File: config.mk
export PLATFORM = asap7
export DESIGN_NAME = rptr_empty
export DESIGN_NICKNAME = d
export VERILOG_FILES = /design/src/rtl/fifo_pkg.sv /design/src/rtl/sync_w2r.sv /design/src/rtl/rptr_empty.sv
export SDC_FILE = /design/constraint.sdc
export NUM_CORES = 1
export LEC_CHECK = 0
export BUFFER_PORTS_ARGS = -buffer_cell BUFx2_ASAP7_75t_R
export CORE_MARGIN = 1
export CORE_UTILIZATION = 40
export CORNER = WC
export DETAILED_ROUTE_END_ITERATION = 10
export MAX_ROUTING_LAYER = M5
export PLACE_DENSITY = 0.57
export SYNTH_ARGS = -nofsm -noshare
export SYNTH_HDL_FRONTEND = slang
export SYNTH_SLANG_ARGS = --single-unit
File: constraint.sdc
# times in ps, capacitances in fF
create_clock -name rclk -period 780 [get_ports rclk]
set_input_delay 156 -clock rclk [delete_from_list [all_inputs] [get_ports rclk]]
set_output_delay 156 -clock rclk [all_outputs]
set_load 10 [all_outputs]
File: src/rtl/fifo_pkg.sv
// Shared async-FIFO helpers: Gray/binary conversion and the default address width.
// Used by both the read-side and write-side pointer stages.
package fifo_pkg;

  localparam int ADDRSIZE_DEF = 4;
  localparam int GRAY_MAXW    = 32;

  // Width-agnostic: narrower pointers are passed zero-extended and the result truncated.
  function automatic logic [GRAY_MAXW-1:0] gray2bin(input logic [GRAY_MAXW-1:0] g);
    logic [GRAY_MAXW-1:0] b;
    b = '0;
    for (int i = 0; i < GRAY_MAXW; i++) begin
      b[i] = ^(g >> i);
    end
    return b;
  endfunction

  function automatic logic [GRAY_MAXW-1:0] bin2gray(input logic [GRAY_MAXW-1:0] b);
    return (b >> 1) ^ b;
  endfunction

endpackage

File: src/rtl/sync_w2r.sv
// Plain flop-chain synchronizer bringing the Gray write pointer into the read clock.
// STAGES edges of latency, synchronous active-high reset, no logic between stages.
module sync_w2r #(
  parameter int WIDTH  = 5,
  parameter int STAGES = 2
) (
  input  logic             clk_i,
  input  logic             rst_i,
  input  logic [WIDTH-1:0] d_i,
  output logic [WIDTH-1:0] q_o
);

  logic [WIDTH-1:0] sync_q [STAGES];

  always_ff @(posedge clk_i) begin
    if (rst_i) begin
      for (int i = 0; i < STAGES; i++) begin
        sync_q[i] <= '0;
      end
    end else begin
      sync_q[0] <= d_i;
      for (int i = 1; i < STAGES; i++) begin
        sync_q[i] <= sync_q[i-1];
      end
    end
  end

  assign q_o = sync_q[STAGES-1];

endmodule

File: src/rtl/rptr_empty.sv
// Read-side pointer/empty stage of the async FIFO: Gray read pointer, GRAYSTYLE1 address,
// registered empty/almost-empty/occupancy. Sticky underflow flag when RPTR_EMPTY_UNDERFLOW_EN is defined.
module rptr_empty
  import fifo_pkg::*;
#(
  parameter int ADDRSIZE      = ADDRSIZE_DEF,
  parameter int SYNC_STAGES   = 2,
  parameter int AEMPTY_THRESH = 2
) (
  input  logic                rclk,
  input  logic                rrst,
  input  logic                rinc,
  input  logic [ADDRSIZE:0]   rwptr_raw,
  output logic                rempty,
  output logic                raempty,
  output logic [ADDRSIZE-1:0] raddr,
  output logic [ADDRSIZE:0]   rptr,
  output logic [ADDRSIZE:0]   rcount,
  output logic                runderflow
);

  localparam int PW = ADDRSIZE + 1;
  localparam logic [ADDRSIZE:0] AE_TH = PW'(AEMPTY_THRESH);

  logic [ADDRSIZE:0] rwptr2;
  logic [ADDRSIZE:0] rptr_q, rptr_d;
  logic [ADDRSIZE:0] rcount_q, rcount_d;
  logic              raddrmsb_q, raddrmsb_d;
  logic              rempty_q, rempty_d;
  logic              raempty_q, raempty_d;
  logic [ADDRSIZE:0] rbin, rbnext, wbin;

  sync_w2r #(
    .WIDTH (PW),
    .STAGES(SYNC_STAGES)
  ) u_sync_w2r (
    .clk_i(rclk),
    .rst_i(rrst),
    .d_i  (rwptr_raw),
    .q_o  (rwptr2)
  );

  always_comb begin
    rbin       = PW'(gray2bin(GRAY_MAXW'(rptr_q)));
    rbnext     = rbin + PW'(rinc & ~rempty_q);
    rptr_d     = PW'(bin2gray(GRAY_MAXW'(rbnext)));
    raddrmsb_d = rptr_d[ADDRSIZE] ^ rptr_d[ADDRSIZE-1];
    rempty_d   = (rptr_d == rwptr2);
    wbin       = PW'(gray2bin(GRAY_MAXW'(rwptr2)));
    rcount_d   = wbin - rbnext;
    raempty_d  = (rcount_d <= AE_TH);
  end

  always_ff @(posedge rclk) begin
    if (rrst) begin
      rptr_q     <= '0;
      raddrmsb_q <= 1'b0;
      rempty_q   <= 1'b1;
      raempty_q  <= 1'b1;
      rcount_q   <= '0;
    end else begin
      rptr_q     <= rptr_d;
      raddrmsb_q <= raddrmsb_d;
      rempty_q   <= rempty_d;
      raempty_q  <= raempty_d;
      rcount_q   <= rcount_d;
    end
  end

`ifdef RPTR_EMPTY_UNDERFLOW_EN
  logic runderflow_q;

  always_ff @(posedge rclk) begin
    if (rrst) begin
      runderflow_q <= 1'b0;
    end else if (rinc && rempty_q) begin
      runderflow_q <= 1'b1;
    end
  end

  assign runderflow = runderflow_q;
`else
  assign runderflow = 1'b0;
`endif

  // GRAYSTYLE1: top address bit folds the two Gray MSBs so both sides agree on the mapping.
  assign raddr   = {raddrmsb_q, rptr_q[ADDRSIZE-2:0]};
  assign rptr    = rptr_q;
  assign rempty  = rempty_q;
  assign raempty = raempty_q;
  assign rcount  = rcount_q;

endmodule

File: asap7_excerpts/config.mk
# Excerpt of asap7/config.mk
# The design's config.mk overrides what is set with ?=.
export DONT_USE_CELLS          = *x1p*_ASAP7* *xp*_ASAP7*
export DONT_USE_CELLS          += SDF* ICG*
export PLACE_DENSITY ?= 0.60
export MIN_ROUTING_LAYER       ?= M2
export MIN_CLK_ROUTING_LAYER   ?= M4
export MAX_ROUTING_LAYER       ?= M7
File: asap7_excerpts/tech.lef
# Excerpt of asap7/lef/asap7_tech_1x_201209.lef
LAYER M2
  TYPE ROUTING ;
  DIRECTION HORIZONTAL ;
  WIDTH 0.018 ;
  PITCH 0.045 0.036 ;
END M2
LAYER M3
  TYPE ROUTING ;
  DIRECTION VERTICAL ;
  PITCH 0.036 ;
  WIDTH 0.018 ;
END M3
LAYER M4
  TYPE ROUTING ;
  DIRECTION HORIZONTAL ;
  PITCH 0.048 ;
  WIDTH 0.024 ;
END M4
LAYER M5
  TYPE ROUTING ;
  DIRECTION VERTICAL ;
  PITCH 0.048 ;
  WIDTH 0.024 ;
END M5
LAYER M6
  TYPE ROUTING ;
  DIRECTION HORIZONTAL ;
  PITCH 0.064 ;
  WIDTH 0.032 ;
END M6
LAYER M7
  TYPE ROUTING ;
  DIRECTION VERTICAL ;
  PITCH 0.064 ;
  WIDTH 0.032 ;
  TYPE ROUTING ;
  DIRECTION VERTICAL ;
END M7
# Excerpt of asap7/lef/asap7sc7p5t_28_R_1x_220121a.lef
SITE asap7sc7p5t
  CLASS CORE ;
  SIZE 0.054 BY 0.270 ;
END asap7sc7p5t
File: asap7_excerpts/setRC.tcl
# Excerpt of asap7/setRC.tcl
# kohm/um and fF/um, for estimates until the routed wires are extracted.
set_layer_rc -layer M2 -resistance 4.62311E-02 -capacitance 1.84542E-01
set_layer_rc -layer M3 -resistance 3.63251E-02 -capacitance 1.53955E-01
set_layer_rc -layer M4 -resistance 2.03083E-02 -capacitance 1.89434E-01
set_layer_rc -layer M5 -resistance 1.93005E-02 -capacitance 1.71593E-01
set_layer_rc -layer M6 -resistance 1.18619E-02 -capacitance 1.76146E-01
set_layer_rc -layer M7 -resistance 1.25311E-02 -capacitance 1.47030E-01
set_wire_rc -signal -resistance 3.23151E-02 -capacitance 1.73323E-01
set_wire_rc -clock -resistance 5.13971E-02 -capacitance 1.44549E-01
File: asap7_excerpts/cells.lib
/* Excerpt of the cell library that the flow read, with its values unchanged. Cells: for some kinds
   of gate, the type with the most total area after synthesis of run 1. Some cells of the worst
   setup path after synthesis of run 1 are included. Some of that path's arcs have their delay
   table, with only the index points near the path's slews and loads. Where several tables fit an
   arc's edges, the slowest sets its delay; tables that set no delay on this path are left out.
   Units and nominal conditions, the same in each file, are given once. Other cells, attributes and
   tables are omitted. */
/* asap7/lib/NLDM/asap7sc7p5t_AO_RVT_SS_nldm_211120.lib.gz */
library (asap7sc7p5t_AO_RVT_SS_nldm_211120) {
  delay_model : table_lookup;
  capacitive_load_unit (1,ff);
  leakage_power_unit : "1pW";
  time_unit : "1ps";
  voltage_unit : "1V";
  nom_temperature : 100;
  nom_voltage : 0.63;
  operating_conditions (PVT_0P63V_100C) {
    process : 1;
    temperature : 100;
    voltage : 0.63;
  }
  lu_table_template (delay_template_7x7_x1) {
    variable_1 : input_net_transition;
    variable_2 : total_output_net_capacitance;
  }
  cell (AO221x1_ASAP7_75t_R) {
    area : 0.1458;
    pin (Y) {
      direction : output;
      function : "(A1 * A2) + (B1 * B2) + (C)";
      max_capacitance : 46.08;
      timing () {
        related_pin : "A1";
        timing_sense : positive_unate;
        timing_type : combinational;
        when : "(A2 * !B1 * !B2 * !C)";
        cell_rise (delay_template_7x7_x1) {
          index_1 ("10, 20");
          index_2 ("0.72, 1.44");
          values ( \
            "38.9888, 44.8866", \
            "42.1959, 48.0858" \
          );
        }
      }
    }
    pin (A1) {
      direction : input;
      capacitance : 0.437155;
      rise_capacitance : 0.434319;
      fall_capacitance : 0.437155;
    }
    pin (A2) {
      direction : input;
      capacitance : 0.404668;
      rise_capacitance : 0.403759;
      fall_capacitance : 0.404668;
    }
    pin (B1) {
      direction : input;
      capacitance : 0.483656;
      rise_capacitance : 0.483545;
      fall_capacitance : 0.483656;
    }
    pin (B2) {
      direction : input;
      capacitance : 0.451061;
      rise_capacitance : 0.451061;
      fall_capacitance : 0.44697;
    }
    pin (C) {
      direction : input;
      capacitance : 0.447895;
      rise_capacitance : 0.443705;
      fall_capacitance : 0.447895;
    }
  }
}
/* asap7/lib/NLDM/asap7sc7p5t_INVBUF_RVT_SS_nldm_220122.lib.gz */
library (asap7sc7p5t_INVBUF_RVT_SS_nldm_211120) {
  cell (INVx1_ASAP7_75t_R) {
    area : 0.04374;
    leakage_power () {
      value : 707.158;
    }
    pin (Y) {
      direction : output;
      function : "!A";
      max_capacitance : 46.08;
    }
    pin (A) {
      direction : input;
      capacitance : 0.578766;
      rise_capacitance : 0.578766;
      fall_capacitance : 0.578112;
    }
  }
}
/* asap7/lib/NLDM/asap7sc7p5t_OA_RVT_SS_nldm_211120.lib.gz */
library (asap7sc7p5t_OA_RVT_SS_nldm_211120) {
  lu_table_template (delay_template_7x7_x1) {
    variable_1 : input_net_transition;
    variable_2 : total_output_net_capacitance;
  }
  cell (OA21x2_ASAP7_75t_R) {
    area : 0.10206;
    pin (Y) {
      direction : output;
      function : "(A1 * B) + (A2 * B)";
      max_capacitance : 92.16;
      timing () {
        related_pin : "B";
        timing_sense : positive_unate;
        timing_type : combinational;
        when : "(A1 * !A2)";
        cell_rise (delay_template_7x7_x1) {
          index_1 ("5, 10, 20, 40, 80, 160");
          index_2 ("1.44, 2.88");
          values ( \
            "31.3748, 37.1879", \
            "32.7354, 38.5181", \
            "35.238, 41.0318", \
            "40.1875, 45.9779", \
            "48.4416, 54.4008", \
            "60.4605, 66.692" \
          );
        }
      }
    }
    pin (A1) {
      direction : input;
      capacitance : 0.513005;
      rise_capacitance : 0.508331;
      fall_capacitance : 0.513005;
    }
    pin (A2) {
      direction : input;
      capacitance : 0.542924;
      rise_capacitance : 0.542924;
      fall_capacitance : 0.542145;
    }
    pin (B) {
      direction : input;
      capacitance : 0.531608;
      rise_capacitance : 0.531608;
      fall_capacitance : 0.525547;
    }
  }
}
/* asap7/lib/NLDM/asap7sc7p5t_SEQ_RVT_SS_nldm_220123.lib */
library (asap7sc7p5t_SEQ_RVT_SS_nldm_220123) {
  cell (DFFHQNx1_ASAP7_75t_R) {
    area : 0.2916;
    leakage_power () {
      value : 3148.24;
    }
    pin (QN) {
      direction : output;
      function : "IQN";
      max_capacitance : 46.08;
    }
    pin (CLK) {
      direction : input;
      capacitance : 0.446638;
      rise_capacitance : 0.446567;
      fall_capacitance : 0.446638;
    }
    pin (D) {
      direction : input;
      capacitance : 0.524726;
      rise_capacitance : 0.524726;
      fall_capacitance : 0.518657;
    }
    ff (IQN,IQNN) {
      clocked_on : "CLK";
      next_state : "!D";
    }
  }
}
/* asap7/lib/NLDM/asap7sc7p5t_SIMPLE_RVT_SS_nldm_211120.lib.gz */
library (asap7sc7p5t_SIMPLE_RVT_SS_nldm_211120) {
  lu_table_template (delay_template_7x7_x1) {
    variable_1 : input_net_transition;
    variable_2 : total_output_net_capacitance;
  }
  cell (AND2x2_ASAP7_75t_R) {
    area : 0.08748;
    leakage_power () {
      value : 2258.46;
    }
    pin (Y) {
      direction : output;
      function : "(A * B)";
      max_capacitance : 92.16;
      timing () {
        related_pin : "B";
        timing_sense : positive_unate;
        timing_type : combinational;
        cell_rise (delay_template_7x7_x1) {
          index_1 ("5, 10");
          index_2 ("2.88, 5.76");
          values ( \
            "33.6814, 43.6938", \
            "35.3243, 45.3045" \
          );
        }
      }
    }
    pin (A) {
      direction : input;
      capacitance : 0.447496;
      rise_capacitance : 0.447496;
      fall_capacitance : 0.437154;
    }
    pin (B) {
      direction : input;
      capacitance : 0.490388;
      rise_capacitance : 0.489888;
      fall_capacitance : 0.490388;
    }
  }
  cell (FAx1_ASAP7_75t_R) {
    area : 0.20412;
    pin (CON) {
      direction : output;
      function : "(!A * !B) + (!A * !CI) + (!B * !CI)";
      max_capacitance : 46.08;
      timing () {
        related_pin : "CI";
        timing_sense : negative_unate;
        timing_type : combinational;
        when : "(!A * B)";
        cell_rise (delay_template_7x7_x1) {
          index_1 ("10, 20, 40");
          index_2 ("1.44, 2.88");
          values ( \
            "38.8267, 57.3897", \
            "41.5366, 60.1928", \
            "47.5405, 66.3862" \
          );
        }
      }
    }
    pin (SN) {
      direction : output;
      function : "(A * B * !CI) + (A * !B * CI) + (!A * B * CI) + (!A * !B * !CI)";
      max_capacitance : 46.08;
    }
    pin (A) {
      direction : input;
      capacitance : 1.68142;
      rise_capacitance : 1.68142;
      fall_capacitance : 1.67812;
    }
    pin (B) {
      direction : input;
      capacitance : 1.83977;
      rise_capacitance : 1.83875;
      fall_capacitance : 1.83977;
    }
    pin (CI) {
      direction : input;
      capacitance : 1.3961;
      rise_capacitance : 1.3915;
      fall_capacitance : 1.3961;
    }
  }
  cell (NOR2x1_ASAP7_75t_R) {
    area : 0.08748;
    leakage_power () {
      value : 1352.53;
    }
    pin (Y) {
      direction : output;
      function : "(!A * !B)";
      max_capacitance : 46.08;
    }
    pin (A) {
      direction : input;
      capacitance : 0.940205;
      rise_capacitance : 0.913092;
      fall_capacitance : 0.940205;
    }
    pin (B) {
      direction : input;
      capacitance : 0.955654;
      rise_capacitance : 0.955654;
      fall_capacitance : 0.953931;
    }
  }
  cell (OR2x2_ASAP7_75t_R) {
    area : 0.08748;
    pin (Y) {
      direction : output;
      function : "(A) + (B)";
      max_capacitance : 92.16;
      timing () {
        related_pin : "B";
        timing_sense : positive_unate;
        timing_type : combinational;
        cell_rise (delay_template_7x7_x1) {
          index_1 ("20, 40");
          index_2 ("1.44, 2.88");
          values ( \
            "30.8943, 36.2329", \
            "37.8395, 43.1584" \
          );
        }
      }
    }
    pin (A) {
      direction : input;
      capacitance : 0.473034;
      rise_capacitance : 0.464643;
      fall_capacitance : 0.473034;
    }
    pin (B) {
      direction : input;
      capacitance : 0.486821;
      rise_capacitance : 0.486821;
      fall_capacitance : 0.485815;
    }
  }
  cell (XNOR2x2_ASAP7_75t_R) {
    area : 0.16038;
    leakage_power () {
      value : 3279.96;
    }
    pin (Y) {
      direction : output;
      function : "(A * B) + (!A * !B)";
      max_capacitance : 92.16;
      timing () {
        related_pin : "B";
        timing_sense : negative_unate;
        timing_type : combinational;
        when : "!A";
        cell_fall (delay_template_7x7_x1) {
          index_1 ("20, 40, 80");
          index_2 ("1.44, 2.88, 5.76");
          values ( \
            "55.9515, 61.5495, 70.5937", \
            "61.3654, 66.9726, 76.0082", \
            "69.093, 74.6678, 83.7015" \
          );
        }
      }
    }
    pin (A) {
      direction : input;
      capacitance : 0.902191;
      rise_capacitance : 0.901377;
      fall_capacitance : 0.902191;
    }
    pin (B) {
      direction : input;
      capacitance : 0.858791;
      rise_capacitance : 0.858791;
      fall_capacitance : 0.773648;
    }
  }
}
Cells and area after synthesis of run 1, for the excerpt's cell types:

Cells by type
* DFFHQNx1: count 23, area 6.707 µm²
* XNOR2x2: count 11, area 1.764 µm²
* AND2x2: count 14, area 1.225 µm²
* NOR2x1: count 14, area 1.225 µm²
* INVx1: count 19, area 0.831 µm²
* OA21x2: count 7, area 0.714 µm²
* FAx1: count 1, area 0.204 µm²
* OR2x2: count 2, area 0.175 µm²
* AO221x1: count 1, area 0.146 µm²
* other types (20): count 59, area 7.232 µm²
* all cells: count 151, area 20.222 µm²

Slew, load and delay along the worst setup path after synthesis of run 1:

Ideal clock, no wire load.

* kind: input -> register
* arrival at the input port: 156.0 ps

Arc by arc
* AND2x2: pins B to Y, edge in and out rise to rise, input slew 0.0 ps, load capacitance 3.13 fF, cell delay 32.9 ps
* XNOR2x2: pins B to Y, edge in and out rise to fall, input slew 31.5 ps, load capacitance 0.89 fF, cell delay 56.9 ps
* XOR2x2: pins B to Y, edge in and out fall to fall, input slew 16.2 ps, load capacitance 2.63 fF, cell delay 47.5 ps
* AND2x2: pins A to Y, edge in and out fall to fall, input slew 24.8 ps, load capacitance 1.40 fF, cell delay 36.5 ps
* FAx1: pins CI to CON, edge in and out fall to rise, input slew 15.4 ps, load capacitance 2.12 fF, cell delay 49.1 ps
* OA21x2: pins B to Y, edge in and out rise to rise, input slew 92.5 ps, load capacitance 0.53 fF, cell delay 46.5 ps
* OA21x2: pins B to Y, edge in and out rise to rise, input slew 15.1 ps, load capacitance 0.43 fF, cell delay 30.0 ps
* AO221x1: pins A1 to Y, edge in and out rise to rise, input slew 13.5 ps, load capacitance 1.38 fF, cell delay 45.5 ps
* XNOR2x1: pins A to Y, edge in and out rise to rise, input slew 30.2 ps, load capacitance 0.49 fF, cell delay 34.3 ps
* OR2x2: pins B to Y, edge in and out rise to rise, input slew 22.9 ps, load capacitance 0.95 fF, cell delay 30.1 ps
* OA211x2: pins C to Y, edge in and out rise to rise, input slew 14.2 ps, load capacitance 1.12 fF, cell delay 40.2 ps
* BUFx6f: pins A to Y, edge in and out rise to rise, input slew 20.4 ps, load capacitance 0.52 fF, cell delay 23.1 ps

* data arrival time: 628.6 ps
* data required time: 753.2 ps
* slack: 124.5 ps

==> impl_metrics.prom, run 1 <==
# TYPE chip_impl_metric gauge
chip_impl_info{name="cp_slowest_cell",value="DFFHQNx1_ASAP7_75t_R"} 1
chip_impl_metric{name="route.antenna.remaining_nets",unit=""} 0
chip_impl_info{name="timing.critical_path.cells",value="XNOR2x1, XNOR2x2, XNOR2x1, AND2x2, FAx1, OA21x2, OA21x2, AO221x1, XNOR2x1, OR2x2, OA211x2"} 1
chip_impl_metric{name="routabilityCongestion",unit=""} 0.512
chip_impl_metric{name="route.final.wire_length",unit="um"} 292
chip_impl_metric{name="synth-seq-area-share",unit=""} 0.332
chip_impl_metric{name="switchingPower",unit="W"} 0.0000921
chip_impl_metric{name="n_antenna_cell",unit=""} 0
chip_impl_metric{name="clockBufferDepth",unit=""} 2
chip_impl_metric{name="drt-initial-drc-count",unit=""} 25
chip_impl_metric{name="number_of_global_route_vias_before_repair",unit=""} 1128
chip_impl_metric{name="sw_frac_of_total",unit=""} 0.421
chip_impl_metric{name="dpl.cell_count",unit=""} 216
chip_impl_metric{name="die_area",unit="um^2"} 83.0
chip_impl_metric{name="grt_pass1_wl",unit="um"} 489
chip_impl_info{name="tritoncts",value="built"} 1
chip_impl_metric{name="net_count_of_the_finished_layout",unit=""} 178
chip_impl_metric{name="die_x",unit="um"} 9.11
chip_impl_metric{name="synth_fp_nets",unit=""} 160
chip_impl_metric{name="period_share",unit=""} 0.826
chip_impl_metric{name="nFillCells",unit=""} 250
chip_impl_metric{name="ys_ff_latch",unit=""} 23
chip_impl_metric{name="fmax",unit="MHz"} 1550
chip_impl_info{name="regToRegStartpoint",value="u_sync_w2r.sync_q[0][6]"} 1
chip_impl_metric{name="max_slew.worst_pin.slew",unit="ps"} 119
chip_impl_metric{name="clock_skew",unit="ps"} 9.83
chip_impl_metric{name="count_of_synthesis_stage_warnings_from_yosys",unit=""} 1
chip_impl_info{name="outcome",value="finished clean"} 1
chip_impl_metric{name="count_of_instances_resized_after_the_clock_tree_is_built",unit=""} 0
chip_impl_metric{name="postSynthCellCount",unit=""} 151
chip_impl_metric{name="clkLatencyLatePin",unit="ps"} 76
chip_impl_metric{name="chipHeight",unit="um"} 9.11
chip_impl_metric{name="cts_inserted_buffers",unit=""} 3
chip_impl_info{name="clock_tree.root_cell",value="BUFx2_ASAP7_75t_R"} 1
chip_impl_metric{name="slowest_delay",unit="ps"} 131
chip_impl_metric{name="drv_slew",unit=""} 0
chip_impl_metric{name="path_clk_slew",unit="ps"} 68
chip_impl_info{name="synth_top_cell_by_area",value="DFFHQNx1_ASAP7_75t_R"} 1
chip_impl_metric{name="timing.critical_path.arrival",unit="ps"} 696
chip_impl_metric{name="final_period_minus_worst_setup_slack",unit="ps"} 644
chip_impl_metric{name="ports",unit=""} 25
chip_impl_metric{name="cap_viol_max_count",unit=""} 0
chip_impl_metric{name="post_synth_instance_area",unit="um^2"} 20.2
chip_impl_metric{name="post-synth-top-area-fraction",unit=""} 0.332
chip_impl_info{name="timing.critical_path.from_type",value="flip-flop"} 1
chip_impl_metric{name="via_per_inst",unit=""} 5.18
chip_impl_metric{name="final_layout_size_suffix_gt1_frac",unit=""} 0.488
chip_impl_metric{name="final-seq-area",unit="um^2"} 6.71
chip_impl_metric{name="floorplan.initialDensity",unit=""} 0.407
chip_impl_metric{name="postCtsSetupBuffers",unit=""} 0
chip_impl_metric{name="p_comb_frac",unit=""} 0.691
chip_impl_metric{name="global_route.usage.total",unit=""} 0.0627
chip_impl_info{name="hold_path_class",value="flip-flop to flip-flop"} 1
chip_impl_info{name="cpMostUsedCell",value="XNOR2x1_ASAP7_75t_R"} 1
chip_impl_metric{name="cts_h_tree_depth",unit=""} 1
chip_impl_info{name="grt_setup_unrepaired",value="false"} 1
chip_impl_metric{name="power_density",unit="nW/um^2"} 9470
chip_impl_metric{name="instances_no_fill",unit=""} 220
chip_impl_metric{name="finalCoreUtilization",unit=""} 0.465
chip_impl_metric{name="internal_pwr_total",unit="W"} 0.000126
chip_impl_metric{name="clock_sinks",unit=""} 23
chip_impl_info{name="critPathLaunch",value="u_sync_w2r.sync_q[0][6]"} 1
chip_impl_metric{name="post-route-drc-count",unit=""} 0
chip_impl_metric{name="synthesis.area_per_instance",unit="um^2"} 0.134
chip_impl_info{name="crit_path_category",value="flip-flop to flip-flop"} 1
chip_impl_metric{name="std_cell_rows",unit=""} 26
chip_impl_metric{name="slew-limit-headroom",unit=""} 0.627
chip_impl_metric{name="grt_start_max_net_pins",unit=""} 17
chip_impl_metric{name="setup-violations-final",unit=""} 0
chip_impl_info{name="netlist_top_cells_area",value="DFFHQNx1_ASAP7_75t_R 33%, XNOR2x2_ASAP7_75t_R 8.7%, XOR2x2_ASAP7_75t_R 7.1%, AND2x2_ASAP7_75t_R 6.1%, NOR2x1_ASAP7_75t_R 6.1%"} 1
chip_impl_info{name="timing.hold.worst.start",value="u_sync_w2r.sync_q[0][0]"} 1
chip_impl_metric{name="drt_first_pass_iters",unit=""} 2
chip_impl_metric{name="share_clk_of_total_power",unit=""} 0.100
chip_impl_metric{name="grt_overflow_total",unit=""} 0
chip_impl_metric{name="ir_worst_vdd",unit="mV"} 2.19
chip_impl_metric{name="share_seq_of_total_power",unit=""} 0.208
chip_impl_metric{name="timing.critical_path.required",unit="ps"} 832
chip_impl_metric{name="synth.lib_cells_used.distinct",unit=""} 29
chip_impl_metric{name="finalHoldViolations",unit=""} 0
chip_impl_metric{name="critPathMaxFanout",unit=""} 7
chip_impl_metric{name="cts_hold_buffers",unit=""} 0
chip_impl_metric{name="setup-tns-final",unit="ps"} 0
chip_impl_metric{name="port-buffer-count",unit=""} 23
chip_impl_metric{name="crit_buf_inv",unit=""} 0
chip_impl_metric{name="routed_wire_length_per_instance",unit="um"} 1.33
chip_impl_metric{name="total_area_of_multi_input_combinational_cells",unit="um^2"} 11.6
chip_impl_metric{name="core",unit="um^2"} 49.7
chip_impl_metric{name="vias",unit=""} 1140
chip_impl_metric{name="detailed_place_hpwl",unit="um"} 243
chip_impl_info{name="worst_setup_path_end_kind",value="flip-flop"} 1
chip_impl_info{name="critical-path-top-delay-family",value="XOR/XNOR gates"} 1
chip_impl_metric{name="area_growth",unit="%"} 14.3
chip_impl_metric{name="power",unit="W"} 0.000219
chip_impl_metric{name="leakage",unit="nW"} 251
state kept, by name, summed over array words and instances (netlist names):
name and cells:
u_sync_w2r.sync_q 10, rcount 5, rptr 5, raddrmsb_q 1
raempty 1, rempty 1
area by class of cell:
type / instances / share of cell area
Clock buffer: 4 / 0.0284
Inverter: 19 / 0.0360
Timing Repair Buffer: 24 / 0.0757
Tap cell: 52 / 0.0656
Multi-Input combinational cell: 97 / 0.502
Tie cell: 1 / 0.00189
Sequential cell: 23 / 0.290
per-layer routing:
metal,up-vias,wire length [um],global-route usage
M7,-,0,-
M5,0,10,0.0118
M4,10,22,0.0216
M1,497,-,-
M2,586,122,0.101
M6,0,0,-
M3,47,138,0.0992
synth_stat cells, drive strengths merged:
library cell / n
OA211: 5
FA: 1
AND2: 14
AOI21: 4
OR2: 2
BUF: 11
AO211: 1
TIELO: 1
OA21: 7
NOR2: 15
AND3: 1
INV: 19
XOR2: 9
AOI211: 1
OAI21: 2
OA22: 1
OA31: 2
OR3: 5
XNOR2: 15
DFFHQN: 23
AND4: 1
NAND3: 1
AO221: 1
NAND2: 5
AO21: 4
path summary, 6_finish.rpt:
kind	end	slack [ps]	cells after the start
setup / recovery	raempty	136	11
hold / removal	u_sync_w2r.sync_q[0][5]	70	1
setup reg to reg	raempty	136	11
hold reg to reg	u_sync_w2r.sync_q[0][5]	70	1
metrics by stage:
stage | setup slack, ps | hold slack [ps] | area (um^2)
after floorplan | 125 | 71.7 | 20.2
after global placement | 95.7 | 71.9 | 22.5
after detailed placement | 86.3 | 72.4 | 22.5
after CTS | 133 | 70.8 | 23.1
after global routing | 119 | 73.0 | 23.1
final | 136 | 69.6 | 23.1
power groups by stage:
stage | combinational (W) | clock (W) | sequential [W]
after floorplan | 0.000146 | 0 | 0.0000454
after global placement | 0.000152 | 0 | 0.0000469
after detailed placement | 0.000152 | 0 | 0.0000469
after CTS | 0.000153 | 0.0000225 | 0.0000457
after global routing | 0.000158 | 0.0000232 | 0.0000462
final | 0.000151 | 0.0000219 | 0.0000456
cells by family (layout without fill, tap and decap cells):
group / Yosys count / in the layout / share of synthesized area
simple gates: 44 / 44 / 0.198
buf+inv: 30 / 47 / 0.0923
compound gates: 28 / 28 / 0.172
xor+xnor: 24 / 24 / 0.193
flops: 23 / 23 / 0.332
fa+ha+maj: 1 / 1 / 0.0101
other cells: 1 / 1 / 0.00216
cells in the final DEF, fill, tap and decap left out:
cell type             count
BUFx2_ASAP7_75t_R        27
DFFHQNx1_ASAP7_75t_R     23
INVx1_ASAP7_75t_R        19
AND2x2_ASAP7_75t_R       14
NOR2x1_ASAP7_75t_R       14
XNOR2x2_ASAP7_75t_R      11
XOR2x2_ASAP7_75t_R        9
OA21x2_ASAP7_75t_R        7
NAND2x1_ASAP7_75t_R       5
OR3x1_ASAP7_75t_R         5
OA211x2_ASAP7_75t_R       5
XNOR2x1_ASAP7_75t_R       4
AOI21x1_ASAP7_75t_R       4
AO21x1_ASAP7_75t_R        4
OAI21x1_ASAP7_75t_R       2
OR2x2_ASAP7_75t_R         2
OA31x2_ASAP7_75t_R        2
NAND3x1_ASAP7_75t_R       1
AND4x2_ASAP7_75t_R        1
NOR2x2_ASAP7_75t_R        1
OA22x2_ASAP7_75t_R        1
AND3x1_ASAP7_75t_R        1
AO211x2_ASAP7_75t_R       1
AO221x1_ASAP7_75t_R       1
AOI211x1_ASAP7_75t_R      1
FAx1_ASAP7_75t_R          1
TIELOx1_ASAP7_75t_R       1
BUFx24_ASAP7_75t_R        1
Power figures use the tool's default switching activity.
==> run 2: changes to the inputs <==
- clock period: 780 -> 600 ps (I/O delays scaled with it)
==> run 2 against run 1 <==
Design area is 6.6% higher. Combinational power up 44%. Global-route usage is 0.67 points higher. Register-to-register slack lost 130 ps. Sequential share of layout area is 1.8 points lower. Clock power up 30%. Power increased by 39%. Count of clock-buffer cells in the layout unchanged. Clock skew down 2.3 ps. Wire length increased by 9.6%. Non-clock buffer count grew 20. Flip-flop and latch count unchanged. Largest cell class unchanged.
==> impl_metrics.prom, run 2 (synthesis results as in run 1) <==
# TYPE chip_impl_metric gauge
chip_impl_info{name="hold_path_class",value="input port to flip-flop"} 1
chip_impl_metric{name="drv_slew",unit=""} 0
chip_impl_metric{name="finalHoldViolations",unit=""} 0
chip_impl_metric{name="regToRegSetupSlack",unit="ps"} 3
chip_impl_metric{name="period_share",unit=""} 0.995
chip_impl_info{name="outcome",value="finished clean"} 1
chip_impl_metric{name="ir_worst_vdd",unit="mV"} 2.42
chip_impl_metric{name="via_per_inst",unit=""} 5.27
chip_impl_metric{name="global_route.usage.total",unit=""} 0.0695
chip_impl_metric{name="n_antenna_cell",unit=""} 0
chip_impl_metric{name="timing.critical_path.arrival",unit="ps"} 650
chip_impl_info{name="tritoncts",value="built"} 1
chip_impl_metric{name="path_clk_slew",unit="ps"} 65
chip_impl_metric{name="power_density",unit="nW/um^2"} 12300
chip_impl_metric{name="area_growth",unit="%"} 21.8
chip_impl_metric{name="whs_path_depth",unit=""} 2
chip_impl_metric{name="global_route.usage.m2",unit=""} 0.115
chip_impl_metric{name="chipHeight",unit="um"} 9.11
chip_impl_metric{name="setup-violations-final",unit=""} 0
chip_impl_metric{name="clock_sinks",unit=""} 23
chip_impl_metric{name="clkLatencyLatePin",unit="ps"} 74
chip_impl_info{name="busiest_layer_in_global_routing",value="M2"} 1
chip_impl_metric{name="finalHoldWorstSlack",unit="ps"} 62.7
chip_impl_metric{name="post-route-drc-count",unit=""} 0
chip_impl_metric{name="detailed_place_hpwl",unit="um"} 269
chip_impl_metric{name="vias",unit=""} 1264
chip_impl_metric{name="route.final.wire_length",unit="um"} 320
chip_impl_metric{name="critPathMaxFanout",unit=""} 3
chip_impl_metric{name="route.antenna.remaining_nets",unit=""} 0
chip_impl_info{name="clock_tree.root_cell",value="BUFx2_ASAP7_75t_R"} 1
chip_impl_metric{name="power",unit="W"} 0.000303
chip_impl_metric{name="routed_wire_length_per_instance",unit="um"} 1.33
chip_impl_metric{name="fmax",unit="MHz"} 1670
chip_impl_metric{name="slew-limit-headroom",unit=""} 0.632
chip_impl_metric{name="number_of_global_route_vias_before_repair",unit=""} 1313
chip_impl_metric{name="floorplan.initialDensity",unit=""} 0.407
chip_impl_metric{name="net_count_of_the_finished_layout",unit=""} 198
chip_impl_info{name="timing.critical_path.from_type",value="flip-flop"} 1
chip_impl_metric{name="cts_inserted_buffers",unit=""} 3
chip_impl_metric{name="max_slew.worst_pin.slew",unit="ps"} 118
chip_impl_metric{name="worst_slack",unit="ps"} 2.83
chip_impl_metric{name="largest_reg_flops",unit=""} 10
chip_impl_metric{name="m3_usage",unit=""} 0.109
chip_impl_metric{name="drt_first_pass_iters",unit=""} 2
chip_impl_metric{name="grt_start_max_net_pins",unit=""} 17
chip_impl_metric{name="clock_skew",unit="ps"} 7.54
chip_impl_metric{name="grt_overflow_total",unit=""} 0
chip_impl_info{name="worst_setup_path_end_kind",value="flip-flop"} 1
chip_impl_metric{name="pre_cts_ws",unit="ps"} -9.94
chip_impl_info{name="crit_path_category",value="flip-flop to flip-flop"} 1
chip_impl_metric{name="std_cell_rows",unit=""} 26
chip_impl_info{name="grt_setup_unrepaired",value="true"} 1
chip_impl_info{name="worstHoldEndpoint",value="u_sync_w2r.sync_q[0][2]"} 1
chip_impl_metric{name="r2r.worst_path.cells",unit=""} 11
chip_impl_info{name="regToRegStartpoint",value="rptr[3]"} 1
chip_impl_metric{name="routabilityCongestion",unit=""} 0.529
chip_impl_metric{name="grt_pass1_wl",unit="um"} 548
chip_impl_metric{name="die_x",unit="um"} 9.11
chip_impl_info{name="layout_commonest_cell",value="BUFx2_ASAP7_75t_R"} 1
chip_impl_info{name="worstReg2RegEnd",value="raempty"} 1
chip_impl_metric{name="cap_viol_max_count",unit=""} 0
chip_impl_metric{name="final_period_minus_worst_setup_slack",unit="ps"} 597
chip_impl_metric{name="timing.critical_path.required",unit="ps"} 653
chip_impl_metric{name="leakage",unit="nW"} 275
chip_impl_metric{name="ports",unit=""} 25
chip_impl_info{name="timing.hold.worst.start",value="rwptr_raw[2]"} 1
chip_impl_metric{name="final_layout_size_suffix_gt1_frac",unit=""} 0.548
chip_impl_info{name="largest-register",value="u_sync_w2r.sync_q"} 1
chip_impl_metric{name="core",unit="um^2"} 49.7
chip_impl_metric{name="globalRoutem4Util",unit=""} 0.0252
chip_impl_metric{name="port-buffer-count",unit=""} 23
chip_impl_metric{name="cts_h_tree_depth",unit=""} 1
chip_impl_metric{name="die_area",unit="um^2"} 83.0
chip_impl_metric{name="clockBufferDepth",unit=""} 2
chip_impl_metric{name="drt-initial-drc-count",unit=""} 28
chip_impl_info{name="most_frequent_cells_in_the_layout",value="47 x BUFx2_ASAP7_75t_R, 23 x DFFHQNx1_ASAP7_75t_R, 18 x INVx1_ASAP7_75t_R, 14 x NOR2x1_ASAP7_75t_R, 13 x AND2x2_ASAP7_75t_R"} 1
-- run 2: cell count changes in the layout (fill, tap and decap cells not counted) --
cell                before  now
AND2x4_ASAP7_75t_R       0    1
INVx1_ASAP7_75t_R       19   18
INVx2_ASAP7_75t_R        0    1
AND2x2_ASAP7_75t_R      14   13
BUFx2_ASAP7_75t_R       27   47
-- run 2: cell type report --
type | instances | area [um^2]
multi-input combinational | 97 | 11.7
fill | 252 | 25.0
clock buffer | 4 | 0.656
tie | 1 | 0.0437
timing repair buffer | 44 | 3.21
sequential | 23 | 6.71
inverter | 19 | 0.846
tap | 52 | 1.52
-- run 2: per-layer routing --
metal  wire, um  vias to the layer above
M1            -                      534
M2          130                      667
M3          153                       50
M4           26                       13
M5            9                        0
M6            0                        0
M7            0                        -
-- run 2: how the worst max path moves through the flow --
stage	slack, ps	endpoint	from
after floorplan	-32	raempty	rptr[3]
after global placement	-4	raempty	rinc
after detailed placement	-10	raempty	rinc
after CTS	2	raempty	rptr[4]
after global routing	-13	raempty	rptr[3]
final	3	raempty	rptr[3]
-- run 2: where the power goes --
part           total (W)  internal [W]  switching (W)
registers      0.0000569     0.0000526     0.00000421
clock network  0.0000285     0.0000171      0.0000114
logic           0.000218      0.000108       0.000110
total           0.000303      0.000177       0.000126
-- run 2: critical path, cell delays in order (launching register included) --
cell and delay [ps]:
DFFHQNx1_ASAP7_75t_R 97, XOR2x2_ASAP7_75t_R 61, XNOR2x2_ASAP7_75t_R 63, XOR2x2_ASAP7_75t_R 46, AND2x4_ASAP7_75t_R 32, FAx1_ASAP7_75t_R 49, OA21x2_ASAP7_75t_R 47, OA21x2_ASAP7_75t_R 31
AO221x1_ASAP7_75t_R 46, XNOR2x1_ASAP7_75t_R 34, OR2x2_ASAP7_75t_R 31, OA211x2_ASAP7_75t_R 39
-- run 2: through the flow --
stage | setup TNS, ps | instance area [um^2] | utilization | std cells
after global placement | -4.27 | 23.8 | 0.478 | 233
after CTS | 0 | 24.6 | 0.496 | 240
after global routing | -19.5 | 24.6 | 0.496 | 240
after detailed placement | -11.9 | 23.8 | 0.478 | 233
final | 0 | 24.6 | 0.496 | 240
after floorplan | -32.2 | 20.3 | - | 151
-- run 2: what timing repair did --
| action | in CTS | in global routing |
|---|---|---|
| setup endpoints to repair | 1 | 2 |
| setup buffers | 3 | 0 |
| endpoints found under the hold margin | 0 | 0 |
| gates resized for setup | 0 | 1 |
| hold buffers | 0 | 0 |
| pin swaps | 3 | 3 |
